**src/rtl/alu_seq.sv**
```systemverilog
// Sequential ALU: single-cycle logic/arith ops plus an optional shift-add multiplier.
// Define ALU_SEQ_MUL_EN to build the multi-cycle MUL for op 7; otherwise op 7 is unsigned set-less-than.
module alu_seq #(
    parameter int WIDTH = 8
) (
    input  logic             clk,
    input  logic             rst,
    input  logic             start,
    input  logic [2:0]       op,
    input  logic [WIDTH-1:0] a,
    input  logic [WIDTH-1:0] b,
    output logic [WIDTH-1:0] c,
    output logic [WIDTH-1:0] c_hi,
    output logic             zero,
    output logic             carry,
    output logic             ovf,
    output logic             busy,
    output logic             done
);

    localparam logic [2:0] OP_ADD = 3'd0;
    localparam logic [2:0] OP_SUB = 3'd1;
    localparam logic [2:0] OP_AND = 3'd2;
    localparam logic [2:0] OP_OR  = 3'd3;
    localparam logic [2:0] OP_XOR = 3'd4;
    localparam logic [2:0] OP_SHL = 3'd5;
    localparam logic [2:0] OP_SHR = 3'd6;
    localparam logic [2:0] OP_OP7 = 3'd7;

    logic [WIDTH:0]   sum;
    logic [WIDTH:0]   diff;
    logic [WIDTH-1:0] res;
    logic             res_carry;
    logic             res_ovf;

    // Extra top bit of sum/diff yields carry-out and borrow directly.
    assign sum  = {1'b0, a} + {1'b0, b};
    assign diff = {1'b0, a} - {1'b0, b};

    always_comb begin
        res       = '0;
        res_carry = 1'b0;
        res_ovf   = 1'b0;
        case (op)
            OP_ADD: begin
                res       = sum[WIDTH-1:0];
                res_carry = sum[WIDTH];
                res_ovf   = (a[WIDTH-1] == b[WIDTH-1]) && (sum[WIDTH-1] != a[WIDTH-1]);
            end
            OP_SUB: begin
                res       = diff[WIDTH-1:0];
                res_carry = diff[WIDTH];
                res_ovf   = (a[WIDTH-1] != b[WIDTH-1]) && (diff[WIDTH-1] != a[WIDTH-1]);
            end
            OP_AND: res = a & b;
            OP_OR:  res = a | b;
            OP_XOR: res = a ^ b;
            OP_SHL: begin
                res       = {a[WIDTH-2:0], 1'b0};
                res_carry = a[WIDTH-1];
            end
            OP_SHR: begin
                res       = {1'b0, a[WIDTH-1:1]};
                res_carry = a[0];
            end
            OP_OP7: begin
`ifdef ALU_SEQ_MUL_EN
                res = '0;
`else
                res = {{(WIDTH-1){1'b0}}, (a < b)};
`endif
            end
            default: res = '0;
        endcase
    end

`ifdef ALU_SEQ_MUL_EN

    typedef enum logic {
        IDLE,
        MUL
    } state_t;

    localparam int CNT_W = (WIDTH > 1) ? $clog2(WIDTH) : 1;

    state_t             state;
    logic [CNT_W-1:0]   count;
    logic [2*WIDTH-1:0] acc;
    logic [2*WIDTH-1:0] mcand;
    logic [WIDTH-1:0]   mplier;
    logic [2*WIDTH-1:0] acc_next;

    assign acc_next = acc + (mplier[0] ? mcand : '0);

    // Operands are captured into mcand/mplier so input changes mid-MUL are invisible.
    always_ff @(posedge clk or posedge rst) begin
        if (rst) begin
            state  <= IDLE;
            c      <= '0;
            c_hi   <= '0;
            zero   <= 1'b1;
            carry  <= 1'b0;
            ovf    <= 1'b0;
            busy   <= 1'b0;
            done   <= 1'b0;
            count  <= '0;
            acc    <= '0;
            mcand  <= '0;
            mplier <= '0;
        end else begin
            done <= 1'b0;
            case (state)
                IDLE: begin
                    if (start) begin
                        if (op == OP_OP7) begin
                            state  <= MUL;
                            busy   <= 1'b1;
                            count  <= '0;
                            acc    <= '0;
                            mcand  <= {{WIDTH{1'b0}}, a};
                            mplier <= b;
                        end else begin
                            c     <= res;
                            c_hi  <= '0;
                            zero  <= (res == '0);
                            carry <= res_carry;
                            ovf   <= res_ovf;
                            done  <= 1'b1;
                        end
                    end
                end
                MUL: begin
                    acc    <= acc_next;
                    mcand  <= mcand << 1;
                    mplier <= mplier >> 1;
                    count  <= count + 1'b1;
                    // Always runs all WIDTH iterations, even for zero operands.
                    if (count == CNT_W'(WIDTH - 1)) begin
                        state <= IDLE;
                        busy  <= 1'b0;
                        done  <= 1'b1;
                        count <= '0;
                        c     <= acc_next[WIDTH-1:0];
                        c_hi  <= acc_next[2*WIDTH-1:WIDTH];
                        zero  <= (acc_next == '0);
                        carry <= (acc_next[2*WIDTH-1:WIDTH] != '0);
                        ovf   <= 1'b0;
                    end
                end
                default: state <= IDLE;
            endcase
        end
    end

`else

    assign busy = 1'b0;

    always_ff @(posedge clk or posedge rst) begin
        if (rst) begin
            c     <= '0;
            c_hi  <= '0;
            zero  <= 1'b1;
            carry <= 1'b0;
            ovf   <= 1'b0;
            done  <= 1'b0;
        end else begin
            done <= 1'b0;
            if (start) begin
                c     <= res;
                c_hi  <= '0;
                zero  <= (res == '0);
                carry <= res_carry;
                ovf   <= res_ovf;
                done  <= 1'b1;
            end
        end
    end

`endif

endmodule

```
**config.mk**
```make
export PLATFORM = asap7
export DESIGN_NAME = alu_seq
export DESIGN_NICKNAME = d
export VERILOG_FILES = /design/src/rtl/alu_seq.sv
export SDC_FILE = /design/constraint.sdc
export NUM_CORES = 1
export LEC_CHECK = 0
export BUFFER_PORTS_ARGS = -buffer_cell BUFx2_ASAP7_75t_R
export CORE_MARGIN = 3
export CORE_UTILIZATION = 35
export CORNER = TC
export DETAILED_ROUTE_END_ITERATION = 10
export PLACE_DENSITY = 0.66
export SYNTH_ARGS = -nofsm -noshare
export SYNTH_HDL_FRONTEND = slang
export SYNTH_SLANG_ARGS = --single-unit
```
**constraint.sdc**
```tcl
# times in ps, capacitances in fF
create_clock -name clk -period 1130 [get_ports clk]
set_input_delay 226 -clock clk [delete_from_list [all_inputs] [get_ports clk]]
set_output_delay 226 -clock clk [all_outputs]
set_load 2 [all_outputs]
```
; ---- Yosys cells after proc, flatten, opt, wreduce, memory -nomap -nowiden
; Cells that the tools add are included.
; W data, S select, Z words.
[totals]
register_bits = 12
in_bits = 22
output_inout_bits = 21
elab_cells = 30
[op_classes]
n_addsub = 2
magnitude_cmp = 1
n_eq_ne = 11
muxes = 4
bitwise_logic = 3
reduce_logical = 4
[op_table]
columns = operator, n
row1 = $pmux W8 S8, 1
row2 = $eq A3 B3 Y1 const B, 4
row3 = $add A8 B8 Y9, 1
row4 = $sub A8 B8 Y9, 1
row5 = $and A8 B8 Y8, 1
row6 = $logic_not A8 Y1, 1
row7 = $lt A8 B8 Y1, 1
row8 = $or A8 B8 Y8, 1
row9 = $xor A8 B8 Y8, 1
row10 = $eq A3 B2 Y1 const B, 2
row11 = $pmux W1 S4, 1
row12 = $eq A3 B1 Y1 const B, 1
row13 = $logic_not A3 Y1, 1
row14 = $ne A1 B1 Y1, 3
row15 = $logic_and A1 B1 Y1, 2
row16 = $pmux W1 S2, 1
row17 = $eq A1 B1 Y1, 1
row18 = $mux W1, 1

; ---- Logic depth before layout (Yosys ltp)
; Gate-level depths: netlist of run 1.
[logic_depth]
word_depth = 4
mapped_depth = 14
ltp_nobuf = 13

; ---- Worst setup path after synthesis of run 1
; Ideal clock, no wire load.
[synth_path]
kind = input to register
from = in a[0]
to = reg zero
setup_time_ps = 19.0
arrival_time_ps = 560.3
t_required_ps = 1111.0
path_slack_ps = 550.7
path_stages = 14
path_buffers = 1
path_cell_list = BUFx2 AND2x2 FAx1 INVx1 AO21x1 AO22x1 FAx1 INVx1 AO21x1 AO221x1 AOI21x1 AND4x1 OA211x2 AO31x2
[synth_via]
elab_chain_cells = 3
word_cells_on_any_way = 8
classes_between = add/sub (2) / order compare (1) / mux (1) / bitwise (3) / reduce/logical (1)
[synth_rtl]
columns = element, line
row1 = "start, declared", 10  ; input logic [WIDTH-1:0] a,
row2 = "$sub A8 B8 Y9, or another cell as far along", 38  ; assign diff = {1'b0, a} - {1'b0, b};
row3 = $pmux W8 S8 *, 44  ; case (op)
row4 = $logic_not A8 Y1 *, 172  ; zero <= (res == '0);
row5 = "end signal, assigned", 172
row6 = "end, declared", 14  ; output logic zero,
; Every way passes the cells marked *; elsewhere a longest branch is shown, timed or not.
; A chain may end at the register's enable or synchronous reset.

; ---- Worst setup path in the final report of run 1
; Same ends and word-level chain as after synthesis.

==> results of run 1 <==
## through the flow
stage	instance area (um2)	setup WS, ps	hold slack (ps)	power (W)
after detailed placement	34.5	534	57.7	0.0000475
final	34.7	574	56.8	0.0000536
after CTS	34.7	576	56.9	0.0000537
after global placement	34.5	537	57.2	0.0000473
after floorplan	32.9	551	55.1	0.0000432
after global routing	34.7	564	59.4	0.0000561
## sequential cells by signal (all words and copies together) (netlist names)
signal / cells
c: 8
carry: 1
done: 1
ovf: 1
zero: 1
## synth_stat cells (2+ instances only)
library cell and instances:
DFFASRHQNx1 12, OR3x1 8, BUFx6f 6, AND4x1 4, NOR2x1 9, BUFx4f 2
OR2x2 6, INVx1 29, AND2x2 16, OA21x2 9, BUFx3 9, AO211x2 2
FAx1 4, OR4x1 2, NAND2x1 15, AOI21x1 11, BUFx2 13, AOI211x1 3
XOR2x2 5, AO221x1 5, OA211x2 8, AO22x2 2, XNOR2x2 6, OAI21x1 6
AO22x1 4, AO31x2 4, MAJx2 8, OA31x2 4, XNOR2x1 3, AO21x1 17
INVx2 5, AND3x1 10, OA222x2 3, AOI22x1 8
## per-layer routing
metal / global-route usage / vias to the layer above / wire length (um)
M1: - / 952 / -
M2: 0.0820 / 1352 / 288
M3: 0.0630 / 146 / 325
M4: 0.0163 / 23 / 91
M5: 0.0154 / 2 / 47
M6: 0 / 0 / 0
M7: 0 / - / 0
## final cells by class
type | instances | area (um2)
tap | 68 | 1.98
tie | 21 | 0.919
clock buffer | 3 | 0.219
multi-input combinational | 191 | 23.1
sequential | 12 | 4.55
inverter | 34 | 1.56
fill | 454 | 52.5
timing repair buffer | 33 | 2.41
## worst max-delay path, stage by stage
cell and delay, ps:
BUFx2 26, AND2x2 28, FAx1 21, INVx1 21, AO21x1 27, AO22x1 31
FAx1 37, INVx1 13, AO21x1 22, AO221x1 30, AOI21x1 16, AND4x1 29
OA211x2 28, AO31x2 21
## cells by family after synthesis
kind of cell               count (synthesis)  synth area share
adders and majority gates                 12            0.0581
buffers and inverters                     64             0.137
AOI/OAI and AO/OA                         91             0.377
other                                      2           0.00272
xor gates and xnor gates                  15            0.0767
DFF                                       12             0.142
and+or+nand+nor                           73             0.207
## placed cells by master (no fill, tap or decap), types with 5 or more instances in the layout
master / count
NOR2x1: 9
OR3x1: 8
AOI21x1: 11
AO221x1: 5
NAND2x1: 15
OA211x2: 8
AO21x1: 17
XOR2x2: 5
AND2x2: 16
AND3x1: 10
BUFx2: 36
INVx2: 5
TIELOx1: 9
OR2x2: 6
XNOR2x2: 6
TIEHIx1: 12
OAI21x1: 6
AOI22x1: 8
MAJx2: 8
DFFASRHQNx1: 12
OA21x2: 9
INVx1: 29
## power breakdown
part           internal [W]  switching [W]   total [W]  leakage (nW)
logic             0.0000155      0.0000187   0.0000341          20.1
clock network    0.00000274     0.00000373  0.00000647         0.205
registers         0.0000121    0.000000900   0.0000130          2.09
total             0.0000303      0.0000233   0.0000536          22.4
## path summary, 6_finish.rpt
path	from	endpoint	cells after the start
max	a[0]	zero	14
min	c[6]	c[6]	1
max reg2reg	zero	zero	2
min reg2reg	c[6]	c[6]	1
max in group asynchronous	rst	zero	2
min in group asynchronous	rst	c[0]	2
==> impl_metrics.py, run 1 <==
metrics = {
    "run_status": {
        "status": "finished, final reports clean",
    },
    "cts": {
        "ctsResizeCount": 0,
        "path_clk_slew_ps": 20,
        "cts_setup_buffers": 0,
        "cts_made_buffers": 3,
        "cts_tree": "done",
        "cts_hold_buf": 0,
        "insertion_delay_ps": 40,
        "root_buffer": "BUFx2",
        "clkSinkCount": 12,
        "clockBufferDepth": 2,
        "htreeDepth": 1,
    },
    "worst_setup_path": {
        "cp-end-kind": "flop",
        "critical_path_required_ps": 1153,
        "arrival_ps": 579,
        "crit_path_start_kind": "input port",
        "ff2ff_setup_slack_ps": 1007,
        "path_class": "in2reg",
        "cp_max_fo": 7,
    },
    "global_route": {
        "overflow": 0,
        "grt_pass1_wl_mm": 1.16,
        "grt_pass1_vias": 2239,
        "grt_usage": 0.0361,
        "grt_max_degree": 23,
    },
    "sta": {
        "setup_viol": 0,
        "period_minus_slack_ps": 556,
        "fmax_mhz": 1800,
        "worstMarginPinSlew_ps": 103,
        "slew_violations": 0,
        "worst_clock_skew_ps": 0,
        "rsz0062_at_grt": "false",
        "finalHoldViolCount": 0,
        "fin_setup_tns_ps": 0,
        "period_share": 0.492,
        "relSlewSlack": 0.680,
    },
    "pwr": {
        "p_per_area_nw_per_um2": 1540,
        "vdd_drop_max_mv": 0.546,
        "power_leakage_nw": 22.4,
    },
    "detailed_routing": {
        "ant_nets": 0,
        "wl_per_cell_um": 2.08,
        "drt_pass1_iterations": 4,
        "num_vias": 2475,
        "drt_iter0_markers": 132,
        "vias_per_cell": 6.84,
        "wirelength_um": 753,
        "drc": 0,
    },
    "floorplan": {
        "fp.coreArea_um2": 87.2,
        "die_y_um": 15.6,
        "die_area_um2": 243,
        "rows": 34,
        "die_w_um": 15.6,
        "ios": 43,
        "start_util": 0.368,
    },
    "cells_and_area": {
        "syn2layout_area_growth_pct": 8.08,
        "fin_util": 0.398,
        "diodes": 0,
        "stdcell_count": 362,
        "nets": 322,
        "drive_gt1_frac": 0.398,
    },
    "logic_synthesis": {
        "yosys.area.top_type": "DFFASRHQNx1",
        "synthArstFlopShare": 1.00,
        "synth.avg_cell_area_um2": 0.119,
        "seq_area_frac_synth": 0.142,
        "ys_top_cells_by_area": "DFFASRHQNx1 14%, AO21x1 4.6%, AND2x2 4.4%, NAND2x1 4.1%, AOI21x1 4.0%",
        "synth_warnings": 1,
        "synth_area_um2": 32.1,
        "synthCells": 269,
        "ys_ff_latch": 12,
        "synth_top_area_share": 0.142,
        "synth_cell_type_count": 45,
        "synth_top_flop_cell": "DFFASRHQNx1",
    },
    "min_path": {
        "hold_class": "reg2reg",
    },
    "place": {
        "gp_congestion": 0.551,
        "dp_hpwl_um": 636,
        "dp.cells": 359,
        "io_buffers": 33,
    },
    "flow_run": {
        "drv_cap": 0,
    },
}
Note: power is estimated with default switching activity, not from simulation.
==> inputs of run 2 (changes only) <==
ABC_AREA = 1   (was default)
clock period = 520 ps   (was 1130 ps; I/O delays follow)
==> impl_metrics.py, run 2 <==
metrics = {
    "worst_setup_path": {
        "cp_cell_sequence": "BUFx2, AND2x2, FAx1, INVx1, OA21x2, OAI21x1, INVx1, FAx1, INVx1, NAND3x1, OAI21x1, NOR3x1, OAI21x1, NOR3x1, NAND3x1, OAI21x1",
        "crit_path_start_kind": "input port",
        "r2r_start": "c[7]",
        "ff2ff_setup_slack_ps": 399,
        "slowest_delay_ps": 46,
        "path_class": "in2reg",
        "r2r_cells": 3,
        "cpMaxStageDelayCell": "FAx1",
        "worst_r2r_endpoint": "c[7]",
        "cp_max_fo": 6,
        "cp-end-kind": "flop",
        "crit_buf_inv": 4,
        "critPathTopFamily": "simple AND/OR/NAND/NOR gates",
        "critical_path_required_ps": 542,
        "worst_path_most_repeated_cell": "OAI21x1",
        "arrival_ps": 436,
    },
    "cts": {
        "cts_tree": "done",
        "cts_hold_buf": 0,
        "root_buffer": "BUFx2",
        "cts_made_buffers": 3,
        "clkSinkCount": 12,
        "insertion_delay_ps": 39,
        "ctsResizeCount": 0,
        "path_clk_slew_ps": 19,
        "htreeDepth": 1,
        "cts_setup_buffers": 0,
        "clockBufferDepth": 2,
    },
    "cells_and_area": {
        "final_common_cell": "INVx1",
        "fillers": 472,
        "largest_reg_flops": 8,
        "drive_gt1_frac": 0.255,
        "final_cell_mix": "47 x INVx1, 36 x NAND2x1, 36 x BUFx2, 25 x NOR2x1, 22 x OAI21x1",
        "stdcell_count": 393,
        "diodes": 0,
        "syn2layout_area_growth_pct": 11.9,
        "regMostFlops": "c",
        "nets": 353,
    },
    "floorplan": {
        "fp.coreArea_um2": 86.8,
        "die_w_um": 15.5,
        "die_area_um2": 241,
        "start_util": 0.365,
        "die_y_um": 15.5,
        "rows": 34,
        "ios": 43,
    },
    "logic_synthesis": {
        "synth_most_common_cell": "INVx1",
        "synth_top_area_share": 0.144,
        "synth_cell_type_count": 35,
        "seq_area_frac_synth": 0.144,
        "synthCells": 289,
        "ys_top_cells_by_area": "DFFASRHQNx1 14%, NAND2x1 9.9%, OAI21x1 8.1%, NAND3x1 7.6%, AOI21x1 7.0%",
        "synth-compound-area-share": 0.258,
        "synth_top_flop_cell": "DFFASRHQNx1",
        "synth_warnings": 1,
        "synth-adder-area-share": 0.0258,
        "ys_ff_latch": 12,
        "yosys.area.top_type": "DFFASRHQNx1",
        "synth_area_um2": 31.7,
        "synth_commonest_cells": "47 x INVx1, 36 x NAND2x1, 25 x NOR2x1, 22 x OAI21x1, 19 x AOI21x1",
        "synth-simple-area-share": 0.369,
        "yosys.area_share.xor_xnor": 0.0709,
        "synthArstFlopShare": 1.00,
        "synth.avg_cell_area_um2": 0.110,
        "synth_comb_area_leader": "simple AND/OR/NAND/NOR gates",
    },
    "place": {
        "gp_congestion": 0.552,
        "io_buffers": 33,
        "dp.cells": 390,
        "dp_hpwl_um": 644,
        "pre_cts_slack_ps": 62.8,
    },
    "detailed_routing": {
        "wl_per_cell_um": 1.86,
        "num_vias": 2368,
        "drt_pass1_iterations": 4,
        "ant_nets": 0,
        "drc": 0,
        "wirelength_um": 732,
        "drt_iter0_markers": 28,
        "vias_per_cell": 6.03,
    },
    "pwr": {
        "p_total_w": 0.000115,
        "p_per_area_nw_per_um2": 3250,
        "vdd_drop_max_mv": 1.06,
        "power_leakage_nw": 23.1,
    },
    "global_route": {
        "overflow": 0,
        "grt_max_degree": 13,
        "grt_usage": 0.0361,
        "grt_pass1_wl_mm": 1.15,
        "grt_pass1_vias": 2215,
    },
    "sta": {
        "period_share": 0.795,
        "fin_setup_tns_ps": 0,
        "rsz0062_at_grt": "false",
        "setup_viol": 0,
        "fmax_mhz": 2420,
        "relSlewSlack": 0.685,
        "finalWorstSetupSlack_ps": 107,
        "worst_clock_skew_ps": 0,
        "worstMarginPinSlew_ps": 101,
        "slew_violations": 0,
        "finalHoldViolCount": 0,
        "period_minus_slack_ps": 413,
    },
    "min_path": {
        "worstHoldPathCells": 1,
        "hp-start": "c[1]",
        "hold_class": "reg2reg",
        "min_to": "c[1]",
    },
    "run_status": {
        "status": "finished, final reports clean",
    },
    "flow_run": {
        "drv_cap": 0,
    },
}
-- run 2: metal layers --
metal	vias up	GRT usage	routed length, um
M1	952	-	-
M2	1265	0.0796	275
M3	131	0.0665	337
M4	20	0.0166	92
M5	0	0.0129	27
M6	0	0	0
M7	-	0	0
-- run 2: cell families after synthesis --
kind of cell | count (synthesis)
compound gates | 73
xor+xnor | 14
fa+ha+maj | 4
buf+inv | 72
flops | 12
other cells | 2
simple gates | 112
-- run 2: report_power, final --
group	switching (W)	total [W]	internal [W]	leakage (nW)
Clock	0.00000804	0.0000140	0.00000595	0.205
Sequential	0.00000156	0.0000273	0.0000257	2.05
Combinational	0.0000455	0.0000738	0.0000282	20.9
-- run 2: final cells by class --
type                            instances  area [um2]  area share
Timing Repair Buffer                   33        2.41      0.0679
Tap cell                               68        1.98      0.0560
Tie cell                               21       0.919      0.0259
Clock buffer                            3       0.219     0.00617
Sequential cell                        12        4.55       0.128
Inverter                               53        2.45      0.0691
Multi-Input combinational cell        203        22.9       0.647
-- run 2: worst max-delay path by stage --
stage | from | to | slack, ps | cells past startpoint
2_1_floorplan | a[0] | zero | 85 | 16
4_1_cts | a[0] | zero | 108 | 16
3_5_place_dp | a[0] | zero | 63 | 16
6_report | a[0] | zero | 107 | 16
5_1_grt | a[0] | zero | 89 | 16
3_3_place_gp | a[0] | zero | 67 | 16
-- run 2: through the flow --
stage / utilization / area, um2 / hold slack (ps)
after floorplan: - / 32.5 / 55.3
after global placement: 0.406 / 35.2 / 57.3
after detailed placement: 0.406 / 35.2 / 58.0
after CTS: 0.408 / 35.4 / 57.2
after global routing: 0.408 / 35.4 / 59.3
final: 0.408 / 35.4 / 57.2
==> inputs of run 3 (changes only) <==
PLACE_DENSITY = 0.68   (was 0.66)
clock period = 350 ps   (was 520 ps; I/O delays follow)
==> impl_metrics.py, run 3 (synthesized netlist as in run 2, its figures left out) <==
metrics = {
    "run_status": {
        "status": "finished, final reports clean",
    },
    "global_route": {
        "overflow": 0,
        "grt_pass1_wl_mm": 1.16,
        "grt_max_degree": 13,
        "grt_usage": 0.0365,
        "grt_pass1_vias": 2289,
    },
    "cts": {
        "cts_made_buffers": 3,
        "cts_hold_buf": 0,
        "clkSinkCount": 12,
        "root_buffer": "BUFx2",
        "insertion_delay_ps": 39,
        "htreeDepth": 1,
        "clockBufferDepth": 2,
        "path_clk_slew_ps": 19,
        "cts_tree": "done",
    },
    "pwr": {
        "p_per_area_nw_per_um2": 4730,
        "p_clk_frac": 0.115,
        "vdd_drop_max_mv": 1.53,
        "switchingPower_w": 0.0000828,
        "p_seq_frac": 0.227,
        "power_leakage_nw": 26.2,
        "comb_power_share": 0.658,
        "intPower_w": 0.0000956,
        "switching_share": 0.464,
    },
    "worst_setup_path": {
        "cp_max_fo": 2,
        "arrival_ps": 359,
        "cp-end-kind": "flop",
        "r2r_cells": 3,
        "crit_path_start_kind": "input port",
        "path_class": "in2reg",
        "r2r_start": "c[5]",
        "crit_path_start": "b[0]",
        "ff2ff_setup_slack_ps": 231,
        "critPathCapture": "zero",
        "critical_path_required_ps": 371,
        "worst_r2r_endpoint": "c[5]",
    },
    "detailed_routing": {
        "ant_nets": 0,
        "wl_m3_um": 318,
        "drc": 0,
        "drt_pass1_iterations": 2,
        "vias_per_cell": 5.85,
        "wirelength_um": 729,
        "wl_per_cell_um": 1.76,
        "wl_m4_um": 86,
        "wl_m2_um": 276,
        "num_vias": 2421,
        "drt_iter0_markers": 55,
    },
    "cells_and_area": {
        "diodes": 0,
        "drive_gt1_frac": 0.303,
        "fillers": 452,
        "final_cell_mix": "46 x INVx1, 36 x NAND2x1, 34 x BUFx2, 25 x NOR2x1, 22 x OAI21x1",
        "largest_reg_flops": 8,
        "final_common_cell": "INVx1",
        "regMostFlops": "c",
        "nets": 374,
        "syn2layout_area_growth_pct": 19.1,
    },
    "sta": {
        "period_minus_slack_ps": 338,
        "relSlewSlack": 0.695,
        "fin_setup_tns_ps": 0,
        "period_share": 0.964,
        "rsz0062_at_grt": "true",
        "finalWorstSetupSlack_ps": 12.5,
        "setup_viol": 0,
        "worstMarginPinSlew_ps": 97.5,
        "fmax_mhz": 2960,
        "finalHoldViolCount": 0,
        "slew_violations": 0,
        "worst_clock_skew_ps": 0,
    },
    "floorplan": {
        "die_y_um": 15.5,
        "rows": 34,
        "fp.coreArea_um2": 86.8,
        "die_w_um": 15.5,
        "die_area_um2": 241,
        "ios": 43,
        "start_util": 0.365,
    },
    "min_path": {
        "hold_class": "in2async",
    },
    "flow_run": {
        "drv_cap": 0,
    },
    "place": {
        "io_buffers": 33,
        "gp_congestion": 0.541,
        "pre_cts_slack_ps": -51.4,
        "dp_hpwl_um": 653,
    },
}
==> run 3: changes by cell type in the layout (fill, tap and decap cells not counted), sizes merged <==
cell,previous run,this run
BUF,36,57
==> run 3: through the flow <==
stage / utilization / hold WS, ps / power (W) / std cells / area [um2]
after CTS: 0.430 / 48.6 / 0.000179 / 413 / 37.3
after global placement: 0.427 / 57.5 / 0.000157 / 410 / 37.0
after global routing: 0.435 / 48.4 / 0.000187 / 414 / 37.7
after floorplan: - / 55.3 / 0.000135 / 308 / 32.7
after detailed placement: 0.427 / 58.6 / 0.000158 / 410 / 37.0
final: 0.435 / 49.2 / 0.000178 / 414 / 37.7
==> run 3: area by class of cell <==
class                      count  area [um2]  area share
inverter                      53        2.46      0.0653
tie                           21       0.919      0.0244
clock buffer                   3       0.219     0.00580
sequential                    12        4.55       0.121
tap                           68        1.98      0.0526
timing repair buffer          54        4.62       0.123
multi-input combinational    203        23.0       0.609
==> run 3: what timing repair did <==
action / in CTS / in global routing
gates cloned: 0 / 0
setup buffers: 0 / 1
gates resized for setup: 5 / 4
endpoints found under the hold margin: 0 / 0
endpoints found under the setup margin: 1 / 1
pin swaps: 7 / 2
==> run 3: worst min-delay path by stage <==
stage | startpoint | endpoint | cells past startpoint | slack [ps]
2_1_floorplan | c[1] | c[1] | 1 | 55
3_3_place_gp | c[1] | c[1] | 1 | 58
3_5_place_dp | c[1] | c[1] | 1 | 59
4_1_cts | start | done | 1 | 49
5_1_grt | start | done | 1 | 48
6_report | rst | c[0] | 2 | 49
==> run 3: worst max-delay path, cell delays in order <==
cell	delay [ps]
BUFx12f	12
AND2x4	19
FAx1	16
INVx1	18
OA21x2	25
OAI21x1	13
INVx2	13
FAx1	46
INVx1	17
NAND3x1	17
OAI21x1	17
NOR3x1	16
OAI21x1	17
NOR3x1	16
NAND3x1	12
OAI21x1	12
==> run 3: per-layer routing <==
| metal | vias up | GRT usage | part of all wire |
|---|---|---|---|
| M1 | 994 | - | - |
| M2 | 1256 | 0.0788 | 0.38 |
| M3 | 141 | 0.0668 | 0.44 |
| M4 | 30 | 0.0159 | 0.12 |
| M5 | 0 | 0.0168 | 0.066 |
| M6 | 0 | 0 | 0 |
| M7 | - | 0 | 0 |
==> run 3: power by group through the flow <==
| stage | registers, W | logic, W | clock network, W |
|---|---|---|---|
| 4_1_cts | 0.0000406 | 0.000117 | 0.0000209 |
| 5_1_grt | 0.0000408 | 0.000125 | 0.0000219 |
| 3_3_place_gp | 0.0000413 | 0.000116 | 0 |
| 2_1_floorplan | 0.0000411 | 0.0000937 | 0 |
| 3_5_place_dp | 0.0000414 | 0.000117 | 0 |
| 6_report | 0.0000405 | 0.000118 | 0.0000204 |
